--- src/rtl/debounce_multi.sv ---
// rtl/debounce_multi.sv - multi-channel counter-qualified debouncer with rise/fall pulses
module debounce_multi #(
  parameter int CHANNELS    = 4,
  parameter int SYNC_STAGES = 2,
  parameter int CNT_WIDTH   = 16,
  parameter int PRESCALE    = 1000,
  parameter int INIT_LEVEL  = 0
) (
  input  logic                 clk,
  input  logic                 rst_n,
  input  logic [CHANNELS-1:0]  din,
  input  logic [CNT_WIDTH-1:0] hold_cnt,
  output logic [CHANNELS-1:0]  dout,
  output logic [CHANNELS-1:0]  rise,
  output logic [CHANNELS-1:0]  fall,
  output logic                 changed
);
  localparam int                  PW       = (PRESCALE > 1) ? $clog2(PRESCALE) : 1;
  localparam logic [PW-1:0]       PLAST    = PW'(PRESCALE - 1);
  localparam logic [CHANNELS-1:0] INIT_VEC = {CHANNELS{INIT_LEVEL != 0}};

  logic [CHANNELS-1:0]  sync_q [SYNC_STAGES];
  logic [CHANNELS-1:0]  sync_d [SYNC_STAGES];
  logic [CNT_WIDTH-1:0] cnt_q  [CHANNELS];
  logic [CNT_WIDTH-1:0] cnt_d  [CHANNELS];
  logic [PW-1:0]        pcnt_q, pcnt_d;
  logic [CHANNELS-1:0]  dout_q, dout_d;
  logic [CHANNELS-1:0]  rise_q, rise_d;
  logic [CHANNELS-1:0]  fall_q, fall_d;
  logic                 changed_q, changed_d;
  logic [CHANNELS-1:0]  s;
  logic                 tick;
  logic [CNT_WIDTH-1:0] hold_last;

  always_comb begin
    sync_d[0] = din;
    for (int k = 1; k < SYNC_STAGES; k++) begin
      sync_d[k] = sync_q[k-1];
    end
  end

  assign s         = sync_q[SYNC_STAGES-1];
  assign tick      = (pcnt_q == PLAST);
  assign pcnt_d    = tick ? '0 : pcnt_q + 1'b1;
  // hold_cnt of 0 behaves as 1, so the last counter value before commit is 0
  assign hold_last = (hold_cnt == '0) ? '0 : hold_cnt - 1'b1;

  always_comb begin
    cnt_d  = cnt_q;
    dout_d = dout_q;
    rise_d = '0;
    fall_d = '0;
    for (int i = 0; i < CHANNELS; i++) begin
      if (s[i] == dout_q[i]) begin
        cnt_d[i] = '0;
      end else if (tick) begin
        // >= lets a lowered hold_cnt commit on the very next tick
        if (cnt_q[i] >= hold_last) begin
          cnt_d[i]  = '0;
          dout_d[i] = s[i];
          rise_d[i] = s[i];
          fall_d[i] = ~s[i];
        end else begin
          cnt_d[i] = cnt_q[i] + 1'b1;
        end
      end
    end
    changed_d = |(rise_d | fall_d);
  end

  always_ff @(posedge clk or negedge rst_n) begin
    if (!rst_n) begin
      for (int k = 0; k < SYNC_STAGES; k++) sync_q[k] <= INIT_VEC;
      for (int i = 0; i < CHANNELS; i++) cnt_q[i] <= '0;
      pcnt_q    <= '0;
      dout_q    <= INIT_VEC;
      rise_q    <= '0;
      fall_q    <= '0;
      changed_q <= 1'b0;
    end else begin
      sync_q    <= sync_d;
      cnt_q     <= cnt_d;
      pcnt_q    <= pcnt_d;
      dout_q    <= dout_d;
      rise_q    <= rise_d;
      fall_q    <= fall_d;
      changed_q <= changed_d;
    end
  end

  assign dout    = dout_q;
  assign rise    = rise_q;
  assign fall    = fall_q;
  assign changed = changed_q;
endmodule
--- config.mk ---
export PLATFORM = ihp-sg13g2
export DESIGN_NAME = debounce_multi
export DESIGN_NICKNAME = d
export VERILOG_FILES = /design/src/rtl/debounce_multi.sv
export SDC_FILE = /design/constraint.sdc
export NUM_CORES = 1
export LEC_CHECK = 0
export BUFFER_PORTS_ARGS = -buffer_cell sg13g2_buf_2
export CAP_MARGIN = 20
export CORE_MARGIN = 17
export CORE_UTILIZATION = 30
export CTS_CLUSTER_DIAMETER = 100
export DETAILED_ROUTE_END_ITERATION = 10
export PLACE_DENSITY_LB_ADDON = 0.05
export SKIP_LAST_GASP = 1
export SLEW_MARGIN = 10
export SYNTH_ARGS = -nofsm -noshare
export SYNTH_HDL_FRONTEND = slang
export SYNTH_SLANG_ARGS = --single-unit
--- constraint.sdc ---
create_clock -name clk -period 3.19 [get_ports clk]
set_clock_uncertainty 0.05 [all_clocks]
set_input_delay 0.638 -clock clk [delete_from_list [all_inputs] [get_ports clk]]
set_output_delay 0.638 -clock clk [all_outputs]
set_load 0.1 [all_outputs]
Word-level counts from Yosys, hierarchy flattened --
Index checks and enable logic that the tools add are counted.
Storage, ports and cells: bits in registers 95, input bits 22, logic and storage cells 86
Cells by class: add/subtract/negate cells 6, magnitude comparators 4, equal/unequal tests 5, multiplexer cells 38, bitwise operators 9, reductions and logical operators 10
Operator list (number):
- 2-to-1 mux 16 bit | 13
- adder 16 x 1 -> 16 bit (second input constant) | 4
- >= comparator 16 bit | 4
- 2-to-1 mux 1 bit | 24
- zero test 16 bit | 1
- subtractor 16 x 1 -> 16 bit (second input constant) | 1
- AND reduction 3 bit | 4
- adder 10 x 1 -> 10 bit (second input constant) | 1
- equality test 10 bit (second input constant) | 1
- 2-to-1 mux 10 bit | 1
- NOT 1 bit | 8
- nonzero test 2 bit | 4
- equality test 1 bit | 4
- OR 4 bit | 1
- OR reduction 4 bit | 1

Depth between registers and ports, before layout --
Gate-level depths: netlist of run 1.
depth in word-level cells 8, depth in mapped cells 15, gate-level depth less buffers 10

Worst setup path before layout of run 1 --
OpenSTA, ideal clock, no wires.
kind in2reg, start point in hold_cnt[2], end point reg cnt_q[47] in the netlist's numbering, arrival time 2268 ps, required time 3020 ps, setup slack 751 ps, stages 14, cells stage by stage buf_4 > or4_1 > buf_4 > nor3_1 > mux2_1 > buf_2 > a22oi_1 > or2_1 > o21ai_1 > a22oi_1 > and4_2 > nand2_2 > buf_8 > nor2_2
On the way: word-level cells in the longest chain between the ends 6, elaborated cells on any way between the ends 7, classes of those cells 1 x add/sub; 1 x order compare; 4 x mux; 1 x reduce/logical
Ends and longest elaborated chain:
- from (decl) | RTL line 12 | input logic [CNT_WIDTH-1:0] hold_cnt,
- subtractor 16 x 1 -> 16 bit or zero test 16 bit (tied branches) | RTL line 46 | assign hold_last = (hold_cnt == '0) ? '0 : hold_cnt - 1'b1;
- 2-to-1 mux 16 bit * | RTL line 46
- >= comparator 16 bit * | RTL line 58 | if (cnt_q[i] >= hold_last) begin
- 2-to-1 mux 16 bit * | RTL line 58
- 2-to-1 mux 16 bit * | RTL line 56 | end else if (tick) begin
- 2-to-1 mux 16 bit * | RTL line 54 | if (s[i] == dout_q[i]) begin
- to (signal assigned) | RTL line 82 | cnt_q <= cnt_d;
- to (decl) | RTL line 24 | logic [CNT_WIDTH-1:0] cnt_q [CHANNELS];
Every way passes the cells marked *; elsewhere a longest branch is shown, timed or not. The select of a mux whose other input is x is not followed. A chain may end at the register's enable or synchronous reset.

Worst setup path after layout of run 1 --
start point in hold_cnt[3], end point reg cnt_q[32] in the netlist's numbering
The elaborated chain is that of the path after synthesis.

==> metrics.yaml, run 1 <==
status: "complete, but fails checks"
violations: "max-fanout violations"
synth_most_common_cell: "dfrbpq_1"
worstPathRequired_ns: 3.33
root_buffer: "buf_8"
reg2reg_depth: 10
synth_flop_cell: "dfrbpq_1"
wl_per_cell_um: 29.2
nFillCells: 2600
overflow: 0
r2r-start: "pcnt_q[5]"
drive_gt1_share_pct: 11.9
synth_area_mm2: 0.0119
postCtsHoldBufs: 0
clk_latency_ns: 0.30
hold_viol: 0
r2r_slack_ns: 0.94
cts_inserted_buffers: 17
ys_warn_count: 1
syn_nets: 840
setup_ws_ns: 0.500
slew_violations: 0
ys_ff_latch: 95
ir_worst_vdd_mv: 3.93
tightest_slew_ns: 0.400
firstDrtPassIters: 4
cp-end-kind: "flop"
hold_depth: 0
ant_nets: 0
ys_seq_area_share_pct: 39.0
syn_inst: 818
drc: 0
p_leak_nw: 1690
rsz0062_at_grt: "no"
fp.coreArea_mm2: 0.0391
synth.top_cell.area_share_pct: 39.0
hpwl_um: 20300
crit_family: "simple AND/OR/NAND/NOR gates"
grt_pass1_wl_um: 39800
hold_class: "flop to flop"
start_util_pct: 30.5
num_rows: 52
yosys-top-cells-area: "dfrbpq_1 (39%), xnor2_1 (7.4%), nor2_1 (5.1%), o21ai_1 (4.3%), xor2_1 (4.3%)"
yosysTopAreaCell: "dfrbpq_1"
antenna_cells: 0
hold_start: "sync_d[3]"
vias: 5595
slowest_delay_ns: 0.36
drv_cap: 0
post_synth_num_cell_types: 37
preCtsSetupSlack_ns: 0.171
synth_area_per_cell_um2: 14.6
grt_max_degree: 17
critPathKind: "input pin to flop"
cts.htree.levels: 4
cp_max_fo: 8
cts_setup_buffers: 0
die_h_um: 233
cp.arrival_ns: 2.83
die_area_mm2: 0.0545
fmax_ghz: 0.372
clockBufferDepth: 2
die-width_um: 233
viasPerCell: 6.42
first_iter_violations: 259
cts_tree: "done"
min_period_over_period_pct: 84.3
synthToLayoutAreaGrowth_pct: 7.41
synthTopCellsByCount: "dfrbpq_1 (95), nor2_1 (84), xnor2_1 (61)"
maxSlewHeadroom_pct: 84.0
power_density_mw_per_mm2: 226
gp_congestion: 0.460
grt_pass1_vias: 5842
pin_count: 35
reg2reg_to: "cnt_q[47]"
cp_slowest_cell: "or4_1"
cp-start-kind: "input pin"
antenna_found_initial: 0
wl_um: 25400
fin_crit_ns: 2.69
cts.sink_count: 95
timing.setup.tns_ns: 0
drv_fanout: 1
min_to: "s[3]"
cts.clk_slew.worst_paths_ns: 0.03
ctsResizeCount: 0
final_nets: 894
setup_viol: 0
numPortBuffers: 34
nWellTaps: 0
path_cells: "buf_2 -> or4_1 -> nor3_2 -> and2_1 -> buf_1 -> or3_1 -> nand4_1 -> nor3_1 -> a22oi_1 -> and4_2 -> nand2_2 -> buf_4 -> nor2_2"
worst-path-buf-inv: 3
grtUsageTotal_pct: 6.40
-- state kept, by name (all words and copies together) (netlist names) --
register,flops
sync_d,4
cnt_q,64
rise,4
dout,4
changed,1
pcnt_q,10
s,4
fall,4
-- kinds of logic after synthesis --
group           share of synthesized area (%)
simple gates                             27.9
compound gates                           12.6
buf+inv                                  8.07
xor+xnor                                 11.7
flops                                    39.0
mux                                     0.761
-- power breakdown --
group / switching (mW) / internal, mW
Sequential: 0.00224 / 1.61
Combinational: 0.101 / 0.0479
Clock: 0.381 / 0.752
Total: 0.484 / 2.41
-- worst max-delay path by stage --
stage / start / end / cells past startpoint
after global routing: hold_cnt[0] / cnt_q[52] / 13
final: hold_cnt[3] / cnt_q[32] / 13
after floorplan: hold_cnt[2] / cnt_q[47] / 14
after CTS: hold_cnt[0] / cnt_q[33] / 13
after global placement: hold_cnt[3] / cnt_q[48] / 13
after detailed placement: hold_cnt[0] / cnt_q[52] / 13
-- metrics by stage --
stage / std cells / area (µm²) / utilization [%] / hold slack, ns / total power [mW]
finish: 871 / 12800 / 32.8 / 0.142 / 2.89
floorplan: 818 / 11900 / - / 0.134 / 1.72
global placement: 853 / 12100 / 30.9 / 0.136 / 1.77
detailed placement: 853 / 12100 / 30.9 / 0.135 / 1.77
CTS: 871 / 12800 / 32.8 / 0.142 / 2.93
global route: 871 / 12800 / 32.8 / 0.145 / 2.99
-- cell usage in the layout, fill, tap and decap left out, types with 7 or more instances in the layout --
| cell type | netlist | final |
|---|---|---|
| dfrbpq_1 | 95 | 95 |
| nor2_1 | 84 | 84 |
| xnor2_1 | 61 | 61 |
| inv_1 | 56 | 57 |
| o21ai_1 | 57 | 57 |
| buf_1 | 36 | 55 |
| nand2_1 | 48 | 48 |
| a21oi_1 | 43 | 43 |
| buf_2 | 9 | 41 |
| xor2_1 | 35 | 35 |
| nor3_1 | 32 | 32 |
| nor2_2 | 32 | 32 |
| nand3_1 | 28 | 28 |
| a22oi_1 | 24 | 24 |
| nand4_1 | 20 | 20 |
| and2_1 | 17 | 17 |
| or2_1 | 16 | 16 |
| buf_16 | 1 | 16 |
| nand2b_1 | 15 | 15 |
| a221oi_1 | 12 | 12 |
| a21o_1 | 10 | 10 |
| nor2b_1 | 10 | 10 |
| or4_1 | 9 | 9 |
| nor4_1 | 9 | 9 |
| and3_1 | 8 | 8 |
| or3_1 | 7 | 7 |
-- area by class of cell --
class	instances	area, µm²	share of cell area (%)
Clock buffer	17	749	5.85
Clock inverter	1	5.44	0.0425
Inverter	56	305	2.38
Multi-Input combinational cell	605	6310	49.2
Sequential cell	95	4650	36.3
Timing Repair Buffer	97	786	6.13
-- per-layer routing --
| layer | wire (µm) | global-route usage (%) | vias to the layer above |
|---|---|---|---|
| Metal1 | - | - | 2940 |
| Metal2 | 13600 | 15.8 | 2570 |
| Metal3 | 11300 | 10.3 | 83 |
| Metal4 | 506 | 0.0880 | 2 |
| Metal5 | 3 | 0 | - |
Power figures use the tool's default switching activity.
==> run 2: changes to the inputs <==
- clock period: 3.19 -> 2.75 ns (I/O delays scaled with it)
==> metrics.yaml, run 2 (same netlist as run 1, synthesis figures left out) <==
cp_max_fo: 8
clk_latency_ns: 0.30
maxSlewHeadroom_pct: 80.1
hold_depth: 0
p_switching_uw: 562
power_density_mw_per_mm2: 259
whs_ns: 0.143
clockBufferDepth: 2
drc: 0
antenna_found_initial: 0
grt_pass1_wl_um: 39900
tightest_slew_ns: 0.500
overflow: 0
slew_violations: 0
cts_inserted_buffers: 17
grtUsageTotal_pct: 6.38
final_cell_mix: "dfrbpq_1 (95), nor2_1 (84), xnor2_1 (61)"
grt_max_degree: 17
cts_setup_buffers: 0
num_rows: 52
cp.arrival_ns: 2.63
fin_util_pct: 33.3
largestRegisters: "cnt_q: 64 flops, pcnt_q: 10 flops"
drv_cap: 0
vias: 5636
nWellTaps: 0
violations: "max-fanout violations"
min_period_over_period_pct: 91.1
wl_um: 25500
fmax_ghz: 0.399
firstDrtPassIters: 4
final_common_cell: "dfrbpq_1"
grtUsagemetal2_pct: 15.2
pin_count: 35
die-width_um: 233
multiInputGateArea_mm2: 0.00631
critPathKind: "input pin to flop"
cp-end-kind: "flop"
regArea_mm2: 0.00465
final_area_mm2: 0.0130
cts.htree.levels: 4
drive_gt1_share_pct: 12.9
p_seq_share_pct: 55.6
grt_pass1_vias: 5858
hold_viol: 0
p_leak_nw: 1680
first_iter_violations: 281
placed_area_mm2: 0.0122
postCtsHoldBufs: 0
cts.clk_slew.worst_paths_ns: 0.03
gr-usage-metal4_pct: 0.296
viasPerCell: 6.36
start_util_pct: 30.5
sw_frac_of_total_pct: 16.7
gp_congestion: 0.473
die_area_mm2: 0.0545
largest_reg_flops: 64
antenna_cells: 0
root_buffer: "buf_8"
drv_fanout: 1
largest_register: "cnt_q"
reg2reg_depth: 10
final_nets: 909
hpwl_um: 20600
fp.coreArea_mm2: 0.0391
timing.setup.tns_ns: 0
cts.sink_count: 95
p_clk_share_pct: 39.2
setup_viol: 0
die_h_um: 233
ant_nets: 0
status: "complete, but fails checks"
nFillCells: 2567
wl_per_cell_um: 28.8
synthToLayoutAreaGrowth_pct: 8.96
fin_crit_ns: 2.51
worstPathRequired_ns: 2.88
comb_power_share_pct: 5.3
p_int_mw: 2.80
cts_tree: "done"
ir_worst_vdd_mv: 9.62
hold_class: "flop to flop"
cp-start-kind: "input pin"
metal3_usage_pct: 10.6
numPortBuffers: 34
ctsResizeCount: 0
gr-max-usage-layer: "Metal2"
rsz0062_at_grt: "no"
[run 2: cell types whose count changed in the layout (fill, tap and decap cells not counted)]
| cell | previous run | this run |
|---|---|---|
| buf_1 | 55 | 60 |
| buf_8 | 1 | 5 |
| buf_2 | 41 | 47 |
[run 2: metrics by stage]
stage	instances	power [mW]	worst slack, ns
final	886	3.36	0.244
after global routing	886	3.48	0.0546
after CTS	886	3.40	0.257
after detailed placement	868	2.06	-0.0755
after global placement	868	2.06	-0.0754
after floorplan	818	2.00	0.399
[run 2: worst paths after layout]
check / start / end / slack [ns]
setup / recovery: hold_cnt[3] / cnt_q[42] / 0.24
hold / removal: sync_d[3] / s[3] / 0.14
setup reg to reg: pcnt_q[5] / cnt_q[47] / 0.51
hold reg to reg: sync_d[3] / s[3] / 0.14
max in group asynchronous: rst_n / cnt_q[51] / 1.53
min in group asynchronous: rst_n / cnt_q[12] / 0.48
[run 2: layout make-up]
class                      count  area share, %
clock buffer                  17           5.77
clock inverter                 1         0.0419
inverter                      56           2.35
multi-input combinational    605           48.5
sequential                    95           35.8
timing repair buffer         112           7.47
[run 2: power groups by stage]
stage               sequential (mW)  combinational, mW  clock [mW]
floorplan                      1.89              0.110           0
global placement               1.88              0.178           0
detailed placement             1.88              0.179           0
CTS                            1.87              0.179        1.35
global route                   1.87              0.198        1.41
finish                         1.87              0.178        1.32
[run 2: metal layers]
layer / vias up / routed length, µm
Metal5: - / 0
Metal4: 0 / 700
Metal3: 106 / 11700
Metal1: 2966 / -
Metal2: 2564 / 13200
[run 2: critical path: stages]
cell and delay (ns):
buf_2 0.08, nor4_1 0.21, buf_1 0.15, buf_2 0.14
buf_1 0.12, a21oi_1 0.11, a21oi_2 0.09, buf_2 0.14
nor3_1 0.06, nor4_1 0.36, a22oi_1 0.15, and4_2 0.15
nand2_2 0.05, buf_1 0.20, nor2_1 0.08
==> run 3: changes to the inputs <==
- CTS_BUF_LIST: unset -> sg13g2_buf_16
==> metrics.yaml, run 3 (same netlist as run 1, synthesis figures left out) <==
status: "complete, but fails checks"
violations: "max-fanout violations"
die_area_mm2: 0.0545
wl_metal2_um: 13000
hold_depth: 0
grt_pass1_wl_um: 39900
clk_latency_ns: 0.22
ant_nets: 0
p_leak_nw: 1680
first_iter_violations: 285
fin_crit_ns: 2.49
cts_tree: "done"
drv_cap: 0
r2r_slack_ns: 0.51
tightest_slew_ns: 0.493
die_h_um: 233
cts.clk_slew.worst_paths_ns: 0.02
antenna_found_initial: 0
fin_util_pct: 33.4
cp-start-kind: "input pin"
clockBufferDepth: 2
whs_ns: 0.142
firstDrtPassIters: 4
setup_viol: 0
hold_viol: 0
cp_max_fo: 8
vias: 5640
rsz0062_at_grt: "no"
fmax_ghz: 0.402
reg2reg_depth: 10
num_rows: 52
numPortBuffers: 34
wl_per_cell_um: 28.7
cts.htree.levels: 4
cp-end-kind: "flop"
slew_violations: 0
nWellTaps: 0
maxSlewHeadroom_pct: 80.3
root_buffer: "buf_16"
fp.coreArea_mm2: 0.0391
power_density_mw_per_mm2: 260
timing.setup.tns_ns: 0
r2r-start: "pcnt_q[5]"
cts.sink_count: 95
largest_register: "cnt_q"
grt_max_degree: 17
synthToLayoutAreaGrowth_pct: 9.28
antenna_cells: 0
placed_area_mm2: 0.0122
hold_class: "flop to flop"
cp.arrival_ns: 2.53
wl_um: 25500
grtUsageTotal_pct: 6.37
final_cell_mix: "dfrbpq_1 (95), nor2_1 (84), xnor2_1 (61)"
wl_metal4_um: 816
pin_count: 35
grt_pass1_vias: 5861
drc: 0
cts_setup_buffers: 0
routed.top_layer: "Metal4"
largestRegisters: "cnt_q: 64 flops, pcnt_q: 10 flops"
metal3RoutedLength_um: 11700
final_common_cell: "dfrbpq_1"
critPathKind: "input pin to flop"
hold_start: "sync_d[3]"
reg2reg_to: "cnt_q[47]"
drive_gt1_share_pct: 13.1
final_area_mm2: 0.0130
start_util_pct: 30.5
overflow: 0
min_period_over_period_pct: 90.4
final_nets: 909
ir_worst_vdd_mv: 12.1
worstPathRequired_ns: 2.80
largest_reg_flops: 64
viasPerCell: 6.37
min_to: "s[3]"
die-width_um: 233
cts_inserted_buffers: 17
gp_congestion: 0.473
hpwl_um: 20600
drv_fanout: 1
postCtsHoldBufs: 0
## run 3: cell count changes in the layout (fill, tap and decap cells not counted)
cell     before  now
nor4_2        2    3
a21oi_1      43   42
nor4_1        9    8
buf_8         5    4
a21oi_2       1    2
buf_16       16   17
## run 3: how the worst max path moves through the flow
stage           startpoint        end  slack, ns  cells after the start
2_1_floorplan  hold_cnt[2]  cnt_q[47]       0.40                     14
3_3_place_gp   hold_cnt[3]   cnt_q[2]      -0.08                     16
3_5_place_dp   hold_cnt[3]  cnt_q[42]      -0.08                     15
4_1_cts        hold_cnt[3]  cnt_q[42]       0.18                     15
5_1_grt        hold_cnt[3]   cnt_q[7]       0.04                     13
6_report       hold_cnt[3]  cnt_q[21]       0.26                     16
## run 3: per-layer routing
| layer | track usage [%] | up-vias |
|---|---|---|
| Metal4 | 0.296 | 0 |
| Metal5 | 0 | - |
| Metal1 | - | 2971 |
| Metal2 | 15.1 | 2569 |
| Metal3 | 10.5 | 100 |
## run 3: critical path, stage by stage
cell and delay [ns]:
buf_2 0.08, nor4_1 0.22, buf_1 0.16, buf_2 0.14, buf_1 0.12, a21oi_1 0.11, a21oi_2 0.09, buf_2 0.14
o21ai_1 0.07, a22oi_1 0.12, o21ai_1 0.12, a21o_1 0.14, a21oi_1 0.10, or3_1 0.16, buf_2 0.15, nor2_1 0.06
## run 3: cell type report
class	instances	area (µm²)
Clock buffer	17	771
Clock inverter	1	5.44
Fill cell	2567	26000
Inverter	56	305
Multi-Input combinational cell	605	6320
Sequential cell	95	4650
Timing Repair Buffer	112	971
## run 3: repair_timing
item                                    4_1_cts  5_1_grt
endpoints found under the setup margin        0       21
endpoints found under the hold margin         0        0
resized for setup                             0        2
## run 3: where the power goes
part / internal, mW / switching, mW
logic: 0.0611 / 0.117
clock network: 0.893 / 0.444
registers: 1.87 / 0.00265
total: 2.82 / 0.564
## run 3: metrics by stage
step | setup slack [ns] | cells | power, mW
3_3_place_gp | -0.0754 | 868 | 2.06
2_1_floorplan | 0.399 | 818 | 2.00
5_1_grt | 0.0441 | 886 | 3.49
6_report | 0.264 | 886 | 3.39
4_1_cts | 0.176 | 886 | 3.42
3_5_place_dp | -0.0755 | 868 | 2.06
